## config.mk

```make
export PLATFORM = ihp-sg13g2
export DESIGN_NAME = mem_port_arbiter
export DESIGN_NICKNAME = d
export VERILOG_FILES = /design/src/rtl/mem_port_arbiter.sv
export SDC_FILE = /design/constraint.sdc
export NUM_CORES = 1
export LEC_CHECK = 0
export ABC_CLOCK_PERIOD_IN_PS = 2800
export BUFFER_PORTS_ARGS = -buffer_cell sg13g2_buf_2
export CORE_MARGIN = 22
export CORE_UTILIZATION = 56
export DETAILED_ROUTE_END_ITERATION = 8
export PLACE_DENSITY = 0.95
export SYNTH_ARGS = -nofsm -noshare
export SYNTH_HDL_FRONTEND = slang
export SYNTH_SLANG_ARGS = --single-unit
```

## constraint.sdc

```tcl
create_clock -name clk -period 2.8 [get_ports clk]
set_input_delay 0.56 -clock clk [delete_from_list [all_inputs] [get_ports clk]]
set_output_delay 0.56 -clock clk [all_outputs]
set_load 0.03 [all_outputs]
```

## src/rtl/mem_port_arbiter.sv

```systemverilog
// Arbitrates the single unified memory port between instruction fetch and data access.
// Data-first priority with a fetch starvation limit; one transaction outstanding at a time.
module mem_port_arbiter #(
    parameter int unsigned D_STREAK_MAX = 4,
    parameter int unsigned TIMEOUT      = 255
) (
    input  logic        clk,
    input  logic        rst,
    input  logic        i_req,
    input  logic [31:0] i_addr,
    output logic        i_ack,
    output logic [31:0] i_rdata,
    input  logic        d_req,
    input  logic        d_we,
    input  logic [3:0]  d_be,
    input  logic [31:0] d_addr,
    input  logic [31:0] d_wdata,
    output logic        d_ack,
    output logic [31:0] d_rdata,
    output logic        bus_err,
    output logic        m_req,
    output logic        m_we,
    output logic [3:0]  m_be,
    output logic [31:0] m_addr,
    output logic [31:0] m_wdata,
    input  logic [31:0] m_rdata,
    input  logic        m_ready
);

    localparam logic [3:0] StreakMax = 4'(D_STREAK_MAX);
    localparam logic [9:0] TmoLimit  = 10'(TIMEOUT);

    typedef enum logic [1:0] {StIdle, StGrantI, StGrantD} state_e;

    state_e      state_q, state_d;
    logic [3:0]  streak_q, streak_d;
    logic [9:0]  tmo_q, tmo_d;
    logic        m_req_q, m_req_d;
    logic        m_we_q, m_we_d;
    logic [3:0]  m_be_q, m_be_d;
    logic [31:0] m_addr_q, m_addr_d;
    logic [31:0] m_wdata_q, m_wdata_d;
    logic        i_ack_q, i_ack_d;
    logic        d_ack_q, d_ack_d;
    logic        bus_err_q, bus_err_d;
    logic [31:0] i_rdata_q, i_rdata_d;
    logic [31:0] d_rdata_q, d_rdata_d;

    logic elig_i, elig_d, grant_i, grant_d, expire;

    // A requester being acked this cycle still shows req; it must not be re-granted.
    assign elig_i  = i_req & ~i_ack_q;
    assign elig_d  = d_req & ~d_ack_q;
    assign grant_d = elig_d & (~elig_i | (streak_q != StreakMax));
    assign grant_i = elig_i & ~grant_d;
    assign expire  = (TIMEOUT != 0) && !m_ready && (tmo_q == TmoLimit);

    always_ff @(posedge clk) begin
        if (!rst) begin
            state_q   <= StIdle;
            streak_q  <= '0;
            tmo_q     <= '0;
            m_req_q   <= 1'b0;
            m_we_q    <= 1'b0;
            m_be_q    <= '0;
            m_addr_q  <= '0;
            m_wdata_q <= '0;
            i_ack_q   <= 1'b0;
            d_ack_q   <= 1'b0;
            bus_err_q <= 1'b0;
            i_rdata_q <= '0;
            d_rdata_q <= '0;
        end else begin
            state_q   <= state_d;
            streak_q  <= streak_d;
            tmo_q     <= tmo_d;
            m_req_q   <= m_req_d;
            m_we_q    <= m_we_d;
            m_be_q    <= m_be_d;
            m_addr_q  <= m_addr_d;
            m_wdata_q <= m_wdata_d;
            i_ack_q   <= i_ack_d;
            d_ack_q   <= d_ack_d;
            bus_err_q <= bus_err_d;
            i_rdata_q <= i_rdata_d;
            d_rdata_q <= d_rdata_d;
        end
    end

    always_comb begin
        state_d = state_q;
        unique case (state_q)
            StIdle: begin
                if (grant_d) begin
                    state_d = StGrantD;
                end else if (grant_i) begin
                    state_d = StGrantI;
                end
            end
            StGrantI, StGrantD: begin
                if (m_ready || expire) begin
                    state_d = StIdle;
                end
            end
            default: state_d = StIdle;
        endcase
    end

    always_comb begin
        streak_d  = streak_q;
        tmo_d     = tmo_q;
        m_req_d   = m_req_q;
        m_we_d    = m_we_q;
        m_be_d    = m_be_q;
        m_addr_d  = m_addr_q;
        m_wdata_d = m_wdata_q;
        i_ack_d   = 1'b0;
        d_ack_d   = 1'b0;
        bus_err_d = 1'b0;
        i_rdata_d = i_rdata_q;
        d_rdata_d = d_rdata_q;
        unique case (state_q)
            StIdle: begin
                if (grant_d) begin
                    m_req_d   = 1'b1;
                    m_we_d    = d_we;
                    m_be_d    = d_be;
                    m_addr_d  = d_addr;
                    m_wdata_d = d_wdata;
                    tmo_d     = '0;
                    if (!i_req) begin
                        streak_d = '0;
                    end else if (streak_q != StreakMax) begin
                        streak_d = streak_q + 4'd1;
                    end
                end else if (grant_i) begin
                    m_req_d   = 1'b1;
                    m_we_d    = 1'b0;
                    m_be_d    = 4'hF;
                    m_addr_d  = i_addr;
                    m_wdata_d = '0;
                    tmo_d     = '0;
                    streak_d  = '0;
                end
            end
            StGrantI, StGrantD: begin
                // m_ready takes precedence over an expiring timeout in the same cycle.
                if (m_ready) begin
                    m_req_d = 1'b0;
                    if (state_q == StGrantI) begin
                        i_ack_d   = 1'b1;
                        i_rdata_d = m_rdata;
                    end else begin
                        d_ack_d = 1'b1;
                        if (!m_we_q) begin
                            d_rdata_d = m_rdata;
                        end
                    end
                end else if (expire) begin
                    m_req_d   = 1'b0;
                    bus_err_d = 1'b1;
                    i_ack_d   = (state_q == StGrantI);
                    d_ack_d   = (state_q == StGrantD);
                end else if (TIMEOUT != 0) begin
                    tmo_d = tmo_q + 10'd1;
                end
            end
            default: ;
        endcase
    end

    assign m_req   = m_req_q;
    assign m_we    = m_we_q;
    assign m_be    = m_be_q;
    assign m_addr  = m_addr_q;
    assign m_wdata = m_wdata_q;
    assign i_ack   = i_ack_q;
    assign d_ack   = d_ack_q;
    assign bus_err = bus_err_q;
    assign i_rdata = i_rdata_q;
    assign d_rdata = d_rdata_q;

endmodule
```

Word level (Yosys, flattened, before mapping)
Index checks and enable logic that the tools add are counted.
Word-level totals
  flip-flop bits (word level): 153
  output and inout port bits: 137
Cells by class
  add/subtract/negate cells: 2
  equal/unequal tests: 10
  reduce and logical (&&, ||, !) cells: 16
  multiplexer cells: 33
  bitwise logic cells: 13
Operators by type and width (number)
  32-bit two-way mux: 4
  10-bit two-way mux: 4
  4-bit two-way mux: 6
  10-bit one-hot mux with 2 select lines: 1
  1-bit two-way mux: 13
  10-bit by 1-bit adder with 10-bit output (second input constant): 1
  10-bit by 8-bit == test with 1-bit output (second input constant): 1
  3-bit AND reduction: 3
  1-bit NOT: 8
  4-bit AND reduction: 2
  2-bit two-way mux: 3
  2-bit inequality test (second input constant): 3
  3-bit inequality test (second input constant): 2
  2-bit AND reduction: 3
  4-bit by 1-bit adder with 4-bit output (second input constant): 1
  1-bit AND: 4
  4-bit by 3-bit inequality test with 1-bit output (second input constant): 1
  2-bit one-hot mux with 2 select lines: 1
  2-bit nonzero test: 2
  3-bit by 2-bit inequality test with 1-bit output (second input constant): 1
  3-bit OR reduction: 1
  2-bit by 1-bit == test with 1-bit output (second input constant): 1
  2-bit == test (second input constant): 1
  2-bit zero test: 1
  6 further kinds: 6

Depth between registers and ports, before layout
Gate-level depths: netlist of the first run.
  depth after elaboration: 10
  gate-level depth with buffers: 8

Worst setup path before layout of the first run
Ideal clock, no wire load.
  path type: input -> register
  start: input i_req
  end: register m_wdata_q[12], in the netlist m_wdata[12]
  buffers on the path: 4
  data arrival time: 1.314 ns
  required time: 2.679 ns
  path slack: 1.365 ns
  cell stages on the path: 8
  library setup time: 0.121 ns
  cell sequence: nand2b_1 > buf_2 > or4_1 > buf_2 > nand4_1 > buf_2 > buf_4 > o21ai_1
Between the ends
  cells in the longest elaborated chain, start to end: 8
  elaborated cells between the ends (all ways): 9
RTL lines
  start: declaration: line 9  | input logic i_req,
  1-bit AND (*): line 52  | assign elig_i = i_req & ~i_ack_q;
  1-bit NOT: line 54  | assign grant_d = elig_d & (~elig_i | (streak_q != StreakMax));
  1-bit bitwise OR: line 54
  1-bit AND: line 54
  1-bit NOT: line 55  | assign grant_i = elig_i & ~grant_d;
  1-bit AND: line 55
  2-bit nonzero test (no line)
  2-bit AND reduction (no line)
  end signal: assignment: line 81  | m_wdata_q <= m_wdata_d;
  end: declaration: line 42  | logic [31:0] m_wdata_q, m_wdata_d;
Mark *: on every way between the ends. The rest lies on a longest branch, timed or not.
A chain may end at the register's enable or synchronous reset.

Worst setup path in the final report of the first run
  start: input i_req
  end: register m_addr_q[9], in the netlist m_addr[9]
Between the ends
  cells in the longest elaborated chain, start to end: 8
  elaborated cells between the ends (all ways): 9
RTL lines
  1-bit AND (*): line 52
  1-bit NOT: line 54
  1-bit bitwise OR: line 54
  1-bit AND: line 54
  1-bit NOT: line 55
  1-bit AND: line 55
  2-bit nonzero test (no line)
  2-bit AND reduction (no line)
  end signal: assignment: line 80  | m_addr_q <= m_addr_d;
  end: declaration: line 41  | logic [31:0] m_addr_q, m_addr_d;
Marked as above.

==> key figures, run 1 <==
Clock tree
  – Hold buffers post-CTS: 0
  – Sink Count: 153
  – Longest Clk Path Bufs: 3
  – Post_cts resized: 0
  – CTS tree: done
  – Total CTS buffers: 49
  – Root buf cell: buf_8
  – Clock Latency Late Sink: 370 ps
  – Post-CTS Setup Bufs: 0
  – H-tree levels: 5
  – Clk slew on worst S/H paths: 30 ps

Place
  – GP Congestion: 0.615
  – Port Buf Inserts: 274
  – Detail Placement HPWL: 29400 um
  – Worst slack at placement: 778 ps

Layout
  – N_diodes: 0
  – # nets final: 1511
  – Fillers: 925
  – Area delta synth->final: 37.0%
  – Layout cell share with drive strength beyond 1: 23.7%

Setup path
  – Critical path, cell by cell: buf_2 -> nand2b_1 -> buf_1 -> a21o_1 -> buf_1 -> buf_1 -> buf_1 -> nand3_1 -> o21ai_1
  – CP Max Fanout: 8
  – Critical Path Source: i_req
  – CP peak stage delay: 220 ps
  – Critical path buffer and inverter count: 5
  – Setup CP Type: in2reg
  – CP max stage cell: buf_1
  – Startpoint Class: input pin
  – Reg2reg start: i_ack$_SDFF_PN0_
  – CP top delay family: buffers and inverters
  – Cell mode on critical path: buf_1
  – Req. time, crit path: 3000 ps
  – Crit path arrival time: 1990 ps
  – Crit. End Element: flop

STA
  – Final Cycle Share: 64.0%
  – Fin Setup TNS: 0 ps
  – Fmax: 558 MHz
  – Max-slew headroom: 74.9%
  – Max-fanout violation count: 1
  – Post-layout minimum cycle time: 1790 ps
  – Final worst setup slack: 1010 ps
  – Endpoints failing setup: 0
  – RSZ-0062 raised after global routing: false
  – Final Hold Slack: 288 ps
  – Hold Violations, Final: 0
  – Clk_skew: 8.15 ps
  – Slew of the pin with the lowest slew margin: 630 ps
  – Fin. max-slew vios: 0

Route
  – Post-DRT Antenna Nets: 0
  – Initial DRC count: 740
  – Final WL: 39700 um
  – Vias per cell: 6.12
  – DRC Markers: 0
  – Router iterations before antenna repair: 5
  – Wirelength per Cell: 28.8 um
  – Via count: 8433

Global routing
  – Metal2 Resource Use GR: 33.9%
  – First-pass GRT wire length: 58600 um
  – Initial antenna violation count: 0
  – Metal3 Usage GRT: 17.3%
  – GR Util Metal4: 1.50%
  – Gr busiest metal: Metal2
  – Vias in the first global route: 7831
  – Largest net degree at the start of global routing: 17
  – Gr usage total: 12.6%
  – Total grt overflow: 0

Floorplan
  – I/O pin count: 275
  – Initial Util: 57.1%
  – Core area: 24400 sq um
  – Row count: 41
  – Die X: 202 um
  – Die span in y: 202 um
  – N_taps: 0
  – Die area: 40700 sq um

Synth
  – Synth top area share: 53.8%
  – Largest cells by area after synthesis: dfrbpq_1 54%, nand3_1 6.7%, o21ai_1 5.1%, a21oi_1 4.9%, nand2_1 3.9%
  – Synth unique cells: 31
  – Syn. warnings: 1
  – Syn Inst Count: 880
  – Synthesized area per cell: 15.8 sq um
  – Sequential area share after synthesis: 53.8%
  – Synth Register Bits: 153
  – Commonest register cell after synthesis: dfrbpq_1
  – Synth area leader: dfrbpq_1
  – Post-Synthesis Cell Area: 13900 sq um

Min path
  – Worst hold path class: reg2reg
  – Hold Startpoint: m_addr[23]$_SDFFE_PN0P_

Status
  – Status: finished, violations left
  – Failing checks: fanout limit

Power
  – Pwr per Cell Area: 329 nW/um^2
  – Maximum vdd drop: 7630 uV
  – Leak: 488 nW

Flow run
  – Max-Cap Viols: 0
[synthesized netlist by cell type (2+ instances only)]
| cell | n |
|---|---|
| dfrbpq_1 | 153 |
| nand3_1 | 103 |
| o21ai_1 | 79 |
| a21oi_1 | 75 |
| nand2_1 | 74 |
| inv_1 | 69 |
| buf_1 | 56 |
| nor2_1 | 45 |
| nand2b_1 | 41 |
| nor3_1 | 38 |
| and2_1 | 36 |
| a221oi_1 | 35 |
| buf_2 | 21 |
| nand4_1 | 11 |
| a21o_1 | 8 |
| buf_4 | 6 |
| or2_1 | 4 |
| or4_1 | 4 |
| mux2_1 | 3 |
| and3_1 | 2 |
| and4_1 | 2 |
| buf_8 | 2 |
| nand3b_1 | 2 |
| nor2b_1 | 2 |
| nor4_1 | 2 |
| or3_1 | 2 |
[per-stage QoR]
step | cells | instance area, sq um | util (%) | power (mW)
finish | 1378 | 19100 | 78.2 | 6.29
global route | 1378 | 19100 | 78.2 | 6.45
global placement | 1322 | 17500 | 71.9 | 3.78
CTS | 1378 | 19100 | 78.2 | 6.28
floorplan | 1032 | 15000 | - | 3.55
detailed placement | 1322 | 17500 | 71.9 | 3.80
[placed cells by master (no fill, tap or decap), types with 36 or more instances in the layout]
| master | n |
|---|---|
| a21oi_1 | 75 |
| dfrbpq_1 | 153 |
| buf_1 | 99 |
| nand2_1 | 74 |
| nor2_1 | 45 |
| and2_1 | 36 |
| buf_2 | 275 |
| o21ai_1 | 79 |
| nand2b_1 | 41 |
| inv_1 | 76 |
| nand3_1 | 103 |
| tiehi | 153 |
| nor3_1 | 38 |
[logic make-up after synthesis]
| family | after synthesis | share of synthesized area (%) |
|---|---|---|
| mux | 3 | 0.391 |
| simple gates | 369 | 23.1 |
| compound gates | 198 | 14.5 |
| flops | 153 | 53.8 |
| buf+inv | 154 | 7.95 |
| other cells | 1 | 0.0521 |
| xor+xnor | 2 | 0.208 |
[layout make-up]
class	instances	area (sq um)	area share [%]
clock buffers	49	1500	7.88
clock inverters	7	38.1	0.200
inverters	69	376	1.97
multi-input cells	572	5320	27.9
flip-flops and latches	153	7500	39.3
tie cells	153	1110	5.82
repair buffers	375	3240	17.0
[worst paths after layout]
path / endpoint / depth (start not counted) / slack [ps]
max: m_addr[9]$_SDFFE_PN0P_ / 9 / 1010
min: m_addr[23]$_SDFFE_PN0P_ / 2 / 290
max reg2reg: m_addr[9]$_SDFFE_PN0P_ / 8 / 1030
min reg2reg: m_addr[23]$_SDFFE_PN0P_ / 2 / 290
[registers in the layout (all words and copies together) (netlist names), 2 cells and up]
signal    flops
tmo_q        10
streak_q      4
i_rdata      32
m_wdata      32
m_addr       32
state_q       2
m_be          4
d_rdata      32
[metal layers]
metal,wire [um],up-vias
Metal3,15700,511
Metal1,-,3965
Metal2,20300,3947
Metal4,3650,10
Metal5,33,-
[worst min-delay path, stage by stage (launching register included)]
cell      delay [ps]
dfrbpq_1         180
nand3_1           40
o21ai_1           40
[power breakdown]
part,total (mW),switching [mW],internal (mW)
sequential,3.17,0.0505,3.12
combinational,0.643,0.423,0.219
clock,2.47,0.774,1.70
(Power assumes the default switching activity.)
==> run 2, diff against run 1 <==
- ABC_AREA: not set -> 1
- ABC_CLOCK_PERIOD_IN_PS: 2800 -> 1520
- CORE_UTILIZATION: 56 -> 46
- PLACE_DENSITY: 0.95 -> 0.89
- clock period: 2.8 -> 1.52 ns (I/O delays scaled with it)
==> run 2 against run 1 <==
Core utilization is 10 points lower. Final cell count is 5.2% lower. The flow still finishes with violations (fanout limit). Flip-flop and latch count stayed put. Combinational power is 140% higher. Global-route usage is 2.6 points lower. Synthesized cell count is 12% lower. Power is 92% higher. Hold slack worse by 180 ps. Worst setup slack worse by 870 ps. Register-to-register slack worse by 890 ps. Largest cell class unchanged. Die area is 7.9% higher. Clock skew is 4.2 ps lower.
==> key figures, run 2 <==
Route
  – Vias per cell: 5.26
  – DRC Markers: 0
  – Router iterations before antenna repair: 4
  – Via count: 6870
  – Initial DRC count: 399
  – Final WL: 33500 um
  – Wirelength per Cell: 25.6 um
  – Post-DRT Antenna Nets: 0

Layout
  – Sequential cell area: 7500 sq um
  – Layout cell share with drive strength beyond 1: 28.0%
  – Commonest non-fill, non-tap cells in the layout: 296 x buf_2, 182 x a21oi_1, 153 x dfrbpq_1, 153 x tiehi, 136 x o21ai_1
  – N_diodes: 0
  – # nets final: 1439
  – Area of the multi-input gates: 4170 sq um
  – Commonest non-fill, non-tap cell in the layout: buf_2
  – Area delta synth->final: 44.9%
  – Fillers: 1243
  – Final std cells w/o fill: 1306
  – Layout Utilization: 68.0%

Floorplan
  – Die X: 209 um
  – Die area: 43900 sq um
  – Row count: 43
  – Die span in y: 209 um
  – Core area: 26800 sq um
  – I/O pin count: 275
  – Initial Util: 46.9%
  – N_taps: 0

Power
  – Leak: 679 nW
  – Maximum vdd drop: 8190 uV
  – Pwr per Cell Area: 663 nW/um^2
  – Power Total: 12.1 mW

STA
  – Final Cycle Share: 90.7%
  – Post-layout minimum cycle time: 1380 ps
  – Fin Setup TNS: 0 ps
  – Hold Violations, Final: 0
  – Max-fanout violation count: 1
  – Fmax: 726 MHz
  – Endpoints failing setup: 0
  – Slew of the pin with the lowest slew margin: 212 ps
  – RSZ-0062 raised after global routing: false
  – Max-slew headroom: 91.6%
  – Fin. max-slew vios: 0
  – Clk_skew: 3.94 ps
  – Final worst setup slack: 142 ps

Synth
  – Synthesized area per cell: 16.2 sq um
  – Post-Synthesis Cell Area: 12600 sq um
  – Commonest register cell after synthesis: dfrbpq_1
  – Synth Register Bits: 153
  – Syn. warnings: 1
  – Top cells by count, synth: 182 x a21oi_1, 153 x dfrbpq_1, 136 x o21ai_1, 91 x nand2_1, 84 x inv_1
  – Sequential area share after synthesis: 59.5%
  – Top-count cell post-synth: a21oi_1
  – Largest cells by area after synthesis: dfrbpq_1 59%, a21oi_1 13%, o21ai_1 9.8%, nand2_1 5.2%, inv_1 3.6%
  – Synth area leader: dfrbpq_1
  – Synth top area share: 59.5%
  – Syn Inst Count: 776
  – Synth unique cells: 23

Status
  – Failing checks: fanout limit
  – Status: finished, violations left

Global routing
  – Largest net degree at the start of global routing: 17
  – Initial antenna violation count: 0
  – Vias in the first global route: 7015
  – Gr usage total: 10.0%
  – Total grt overflow: 0
  – First-pass GRT wire length: 50000 um

Clock tree
  – Total CTS buffers: 49
  – Sink Count: 153
  – CTS tree: done
  – Clock Latency Late Sink: 370 ps
  – Hold buffers post-CTS: 0
  – H-tree levels: 5
  – Longest Clk Path Bufs: 3
  – Clk slew on worst S/H paths: 20 ps
  – Root buf cell: buf_8

Setup path
  – Startpoint Class: flop
  – CP Max Fanout: 7
  – Req. time, crit path: 1760 ps
  – Setup CP Type: reg2reg
  – Crit path arrival time: 1620 ps
  – Crit. End Element: flop

Place
  – Detail Placement HPWL: 26600 um
  – Placed instance count: 1248
  – GP Congestion: 0.647
  – Port Buf Inserts: 274
  – Worst slack at placement: 35.5 ps

Min path
  – Worst hold path class: in2reg

Flow run
  – Max-Cap Viols: 0
run 2: critical path: stages, from the launching register on:
cell,delay (ps)
dfrbpq_1,210
nor4_2,240
nand3_1,110
nand2_1,120
buf_1,180
buf_1,210
a21oi_1,110
a21oi_1,70
run 2: area by class of cell:
| type | instances | area share, % |
|---|---|---|
| repair buffers | 382 | 19.0 |
| flip-flops and latches | 153 | 41.1 |
| multi-input cells | 477 | 22.9 |
| inverters | 85 | 2.54 |
| tie cells | 153 | 6.08 |
| clock buffers | 49 | 8.24 |
| clock inverters | 7 | 0.209 |
run 2: logic make-up (layout without fill, tap and decap cells):
kind of cell              Yosys count  in the layout  share of synthesized area, %
AOI/OAI and AO/OA                 321            321                          23.2
and+or+nand+nor                   155            155                          9.69
DFF                               153            153                          59.5
buffers and inverters             145            523                          7.42
xor gates and xnor gates            1              1                         0.115
other                               1            153                        0.0576
run 2: path summary, 6_finish.rpt:
path | from | end | slack (ps) | cells after the start
worst min-delay path | d_wdata[22] | m_wdata[22]$_SDFFE_PN0P_ | 110 | 3
worst max register to register | streak_q[3]$_SDFFE_PN0P_ | m_addr[4]$_SDFFE_PN0P_ | 140 | 7
worst min register to register | d_rdata[29]$_SDFFE_PN0P_ | d_rdata[29]$_SDFFE_PN0P_ | 290 | 2
worst max-delay path | streak_q[3]$_SDFFE_PN0P_ | m_addr[4]$_SDFFE_PN0P_ | 140 | 7
run 2: routing by layer:
layer | GRT usage (%) | routed length [um]
Metal2 | 24.0 | 17000
Metal3 | 16.8 | 15800
Metal4 | 0.0301 | 672
Metal5 | 0 | 5
run 2: report_power, final:
group / switching [mW] / total, mW / internal (mW)
Clock: 1.36 / 4.49 / 3.13
Combinational: 1.00 / 1.54 / 0.542
Sequential: 0.138 / 6.06 / 5.92
Total: 2.50 / 12.1 / 9.59
run 2: per-stage QoR:
stage          hold WS, ps  instance area [sq um]
2_1_floorplan          266                  13700
3_3_place_gp           273                  16700
3_5_place_dp           277                  16700
4_1_cts               89.5                  18200
5_1_grt               83.4                  18300
6_report               113                  18300
run 2: what timing repair did:
action / 4_1_cts / 5_1_grt
resized for setup: 1 / 3
setup buffers: 0 / 2
setup endpoints to repair: 1 / 13
==> run 3, diff against run 2 <==
--- a/config.mk
+++ b/config.mk
@@ -8,8 +8,8 @@
 export ABC_AREA = 1
 export ABC_CLOCK_PERIOD_IN_PS = 1520
-export BUFFER_PORTS_ARGS = -buffer_cell sg13g2_buf_2
-export CORE_MARGIN = 22
-export CORE_UTILIZATION = 46
+export CORE_MARGIN = 20
+export CORE_UTILIZATION = 56
 export DETAILED_ROUTE_END_ITERATION = 8
+export DONT_BUFFER_PORTS = 1
 export PLACE_DENSITY = 0.89
 export SYNTH_ARGS = -nofsm -noshare
==> constraint.sdc (replaced) <==
create_clock -name clk -period 1.52 [get_ports clk]
set_input_delay 0.152 -clock clk [delete_from_list [all_inputs] [get_ports clk]]
set_output_delay 0.152 -clock clk [all_outputs]
set_load 0.03 [all_outputs]
==> run 3 against run 2 <==
The flow still finishes with violations (fanout limit). Wire length up 35%. Die area shrank 18%. Via count increased by 15%. Core utilization is 16 points higher. Hold slack got worse by 83 ps. Critical path depth unchanged. Clock power is 4.7% higher. Largest cell class unchanged.
==> key figures, run 3 (synthesis results as in run 2) <==
Setup path
  – Req. time, crit path: 1730 ps
  – Crit. End Element: flop
  – Setup CP Type: reg2reg
  – CP Max Fanout: 8
  – Startpoint Class: flop
  – Crit path arrival time: 1670 ps

Place
  – Detail Placement HPWL: 22500 um
  – Port Buf Inserts: 0
  – Placed instance count: 944
  – Worst slack at placement: 118 ps
  – GP Congestion: 0.638

Status
  – Status: finished, violations left
  – Failing checks: fanout limit

Route
  – Initial DRC count: 959
  – Metal3 WL post-DR: 18600 um
  – Router iterations before antenna repair: 4
  – Vias per cell: 6.82
  – Metal4 wire length: 5340 um
  – Post-DRT Antenna Nets: 0
  – DRC Markers: 0
  – Wirelength per Cell: 38.9 um
  – Final WL: 45100 um
  – Via count: 7907
  – Metal2 WL: 21000 um

Floorplan
  – I/O pin count: 275
  – Die area: 36100 sq um
  – Initial Util: 58.6%
  – Row count: 38
  – Die span in y: 190 um
  – Die X: 190 um
  – Core area: 21500 sq um
  – N_taps: 0

Layout
  – Commonest non-fill, non-tap cells in the layout: 181 x a21oi_1, 153 x dfrbpq_1, 153 x tiehi, 152 x dlygate4sd3_1, 136 x o21ai_1
  – # nets final: 1292
  – N_diodes: 0
  – Commonest non-fill, non-tap cell in the layout: a21oi_1
  – Area delta synth->final: 43.6%
  – Layout Utilization: 84.1%
  – Final std cells w/o fill: 1159
  – Fillers: 584
  – Layout cell share with drive strength beyond 1: 8.11%

Global routing
  – Initial antenna violation count: 0
  – Largest net degree at the start of global routing: 141
  – Gr usage total: 15.6%
  – First-pass GRT wire length: 61700 um
  – Vias in the first global route: 7276
  – Total grt overflow: 0

STA
  – Fmax: 689 MHz
  – Endpoints failing setup: 0
  – Slew of the pin with the lowest slew margin: 640 ps
  – Final Hold Slack: 29.7 ps
  – Hold Violations, Final: 0
  – Post-layout minimum cycle time: 1450 ps
  – Fin. max-slew vios: 0
  – Final Cycle Share: 95.5%
  – Final worst setup slack: 68.8 ps
  – Clk_skew: 10.2 ps
  – Max-slew headroom: 74.5%
  – Max-fanout violation count: 4

Power
  – Pwr per Cell Area: 684 nW/um^2
  – Leak: 409 nW
  – Maximum vdd drop: 20400 uV
  – Power Total: 12.4 mW

Clock tree
  – Root buf cell: buf_8
  – Sink Count: 153
  – H-tree levels: 5
  – Total CTS buffers: 49
  – Longest Clk Path Bufs: 3
  – Clock Latency Late Sink: 380 ps
  – CTS tree: done
  – Clk slew on worst S/H paths: 30 ps

Flow run
  – Max-Cap Viols: 0

Min path
  – Worst hold path class: in2reg
[run 3: stage by stage]
stage                     setup TNS [ps]  cell area (sq um)
final                                  0              18100
after global routing                -222              18100
after CTS                              0              17900
after detailed placement               0              13900
after global placement                 0              13900
after floorplan                        0              13700
[run 3: per-layer routing]
layer | track usage (%) | up-vias | part of all wire (%)
Metal3 | 22.1 | 695 | 41
Metal2 | 40.0 | 3861 | 47
Metal4 | 2.53 | 26 | 12
Metal1 | - | 3325 | -
Metal5 | 0.0483 | - | 0.44
[run 3: final timing paths]
kind | startpoint | end | slack, ps | depth (start not counted)
setup / recovery | streak_q[0]$_SDFFE_PN0P_ | m_addr[26]$_SDFFE_PN0P_ | 70 | 7
hold / removal | rst | d_rdata[26]$_SDFFE_PN0P_ | 30 | 3
setup reg to reg | streak_q[0]$_SDFFE_PN0P_ | m_addr[26]$_SDFFE_PN0P_ | 70 | 7
hold reg to reg | tmo_q[9]$_SDFFE_PN0P_ | tmo_q[9]$_SDFFE_PN0P_ | 300 | 2
[run 3: critical path: stages, from the launching register on]
cell and delay [ps]:
dfrbpq_1 220, nor4_2 200, nand3_1 100, nand2_1 150
buf_2 170, buf_1 190, a21oi_1 110, a21oi_1 140
[run 3: layout make-up]
type | instances | area [sq um] | share of cell area [%]
Clock inverter | 7 | 38.1 | 0.211
Tie cell | 153 | 1110 | 6.14
Multi-Input combinational cell | 477 | 4190 | 23.1
Sequential cell | 153 | 7500 | 41.4
Inverter | 85 | 466 | 2.58
Timing Repair Buffer | 235 | 3300 | 18.2
Clock buffer | 49 | 1500 | 8.31
[run 3: repair_timing]
item | in CTS | in global routing
hold buffers | 148 | 7
hold endpoints to repair | 139 | 52
endpoints found under the setup margin | 0 | 77
setup buffers | 0 | 4
resized for setup | 0 | 11
[run 3: power breakdown]
group | switching (mW) | total (mW) | internal (mW)
logic | 0.709 | 1.20 | 0.493
clock network | 1.56 | 4.70 | 3.14
registers | 0.556 | 6.48 | 5.92
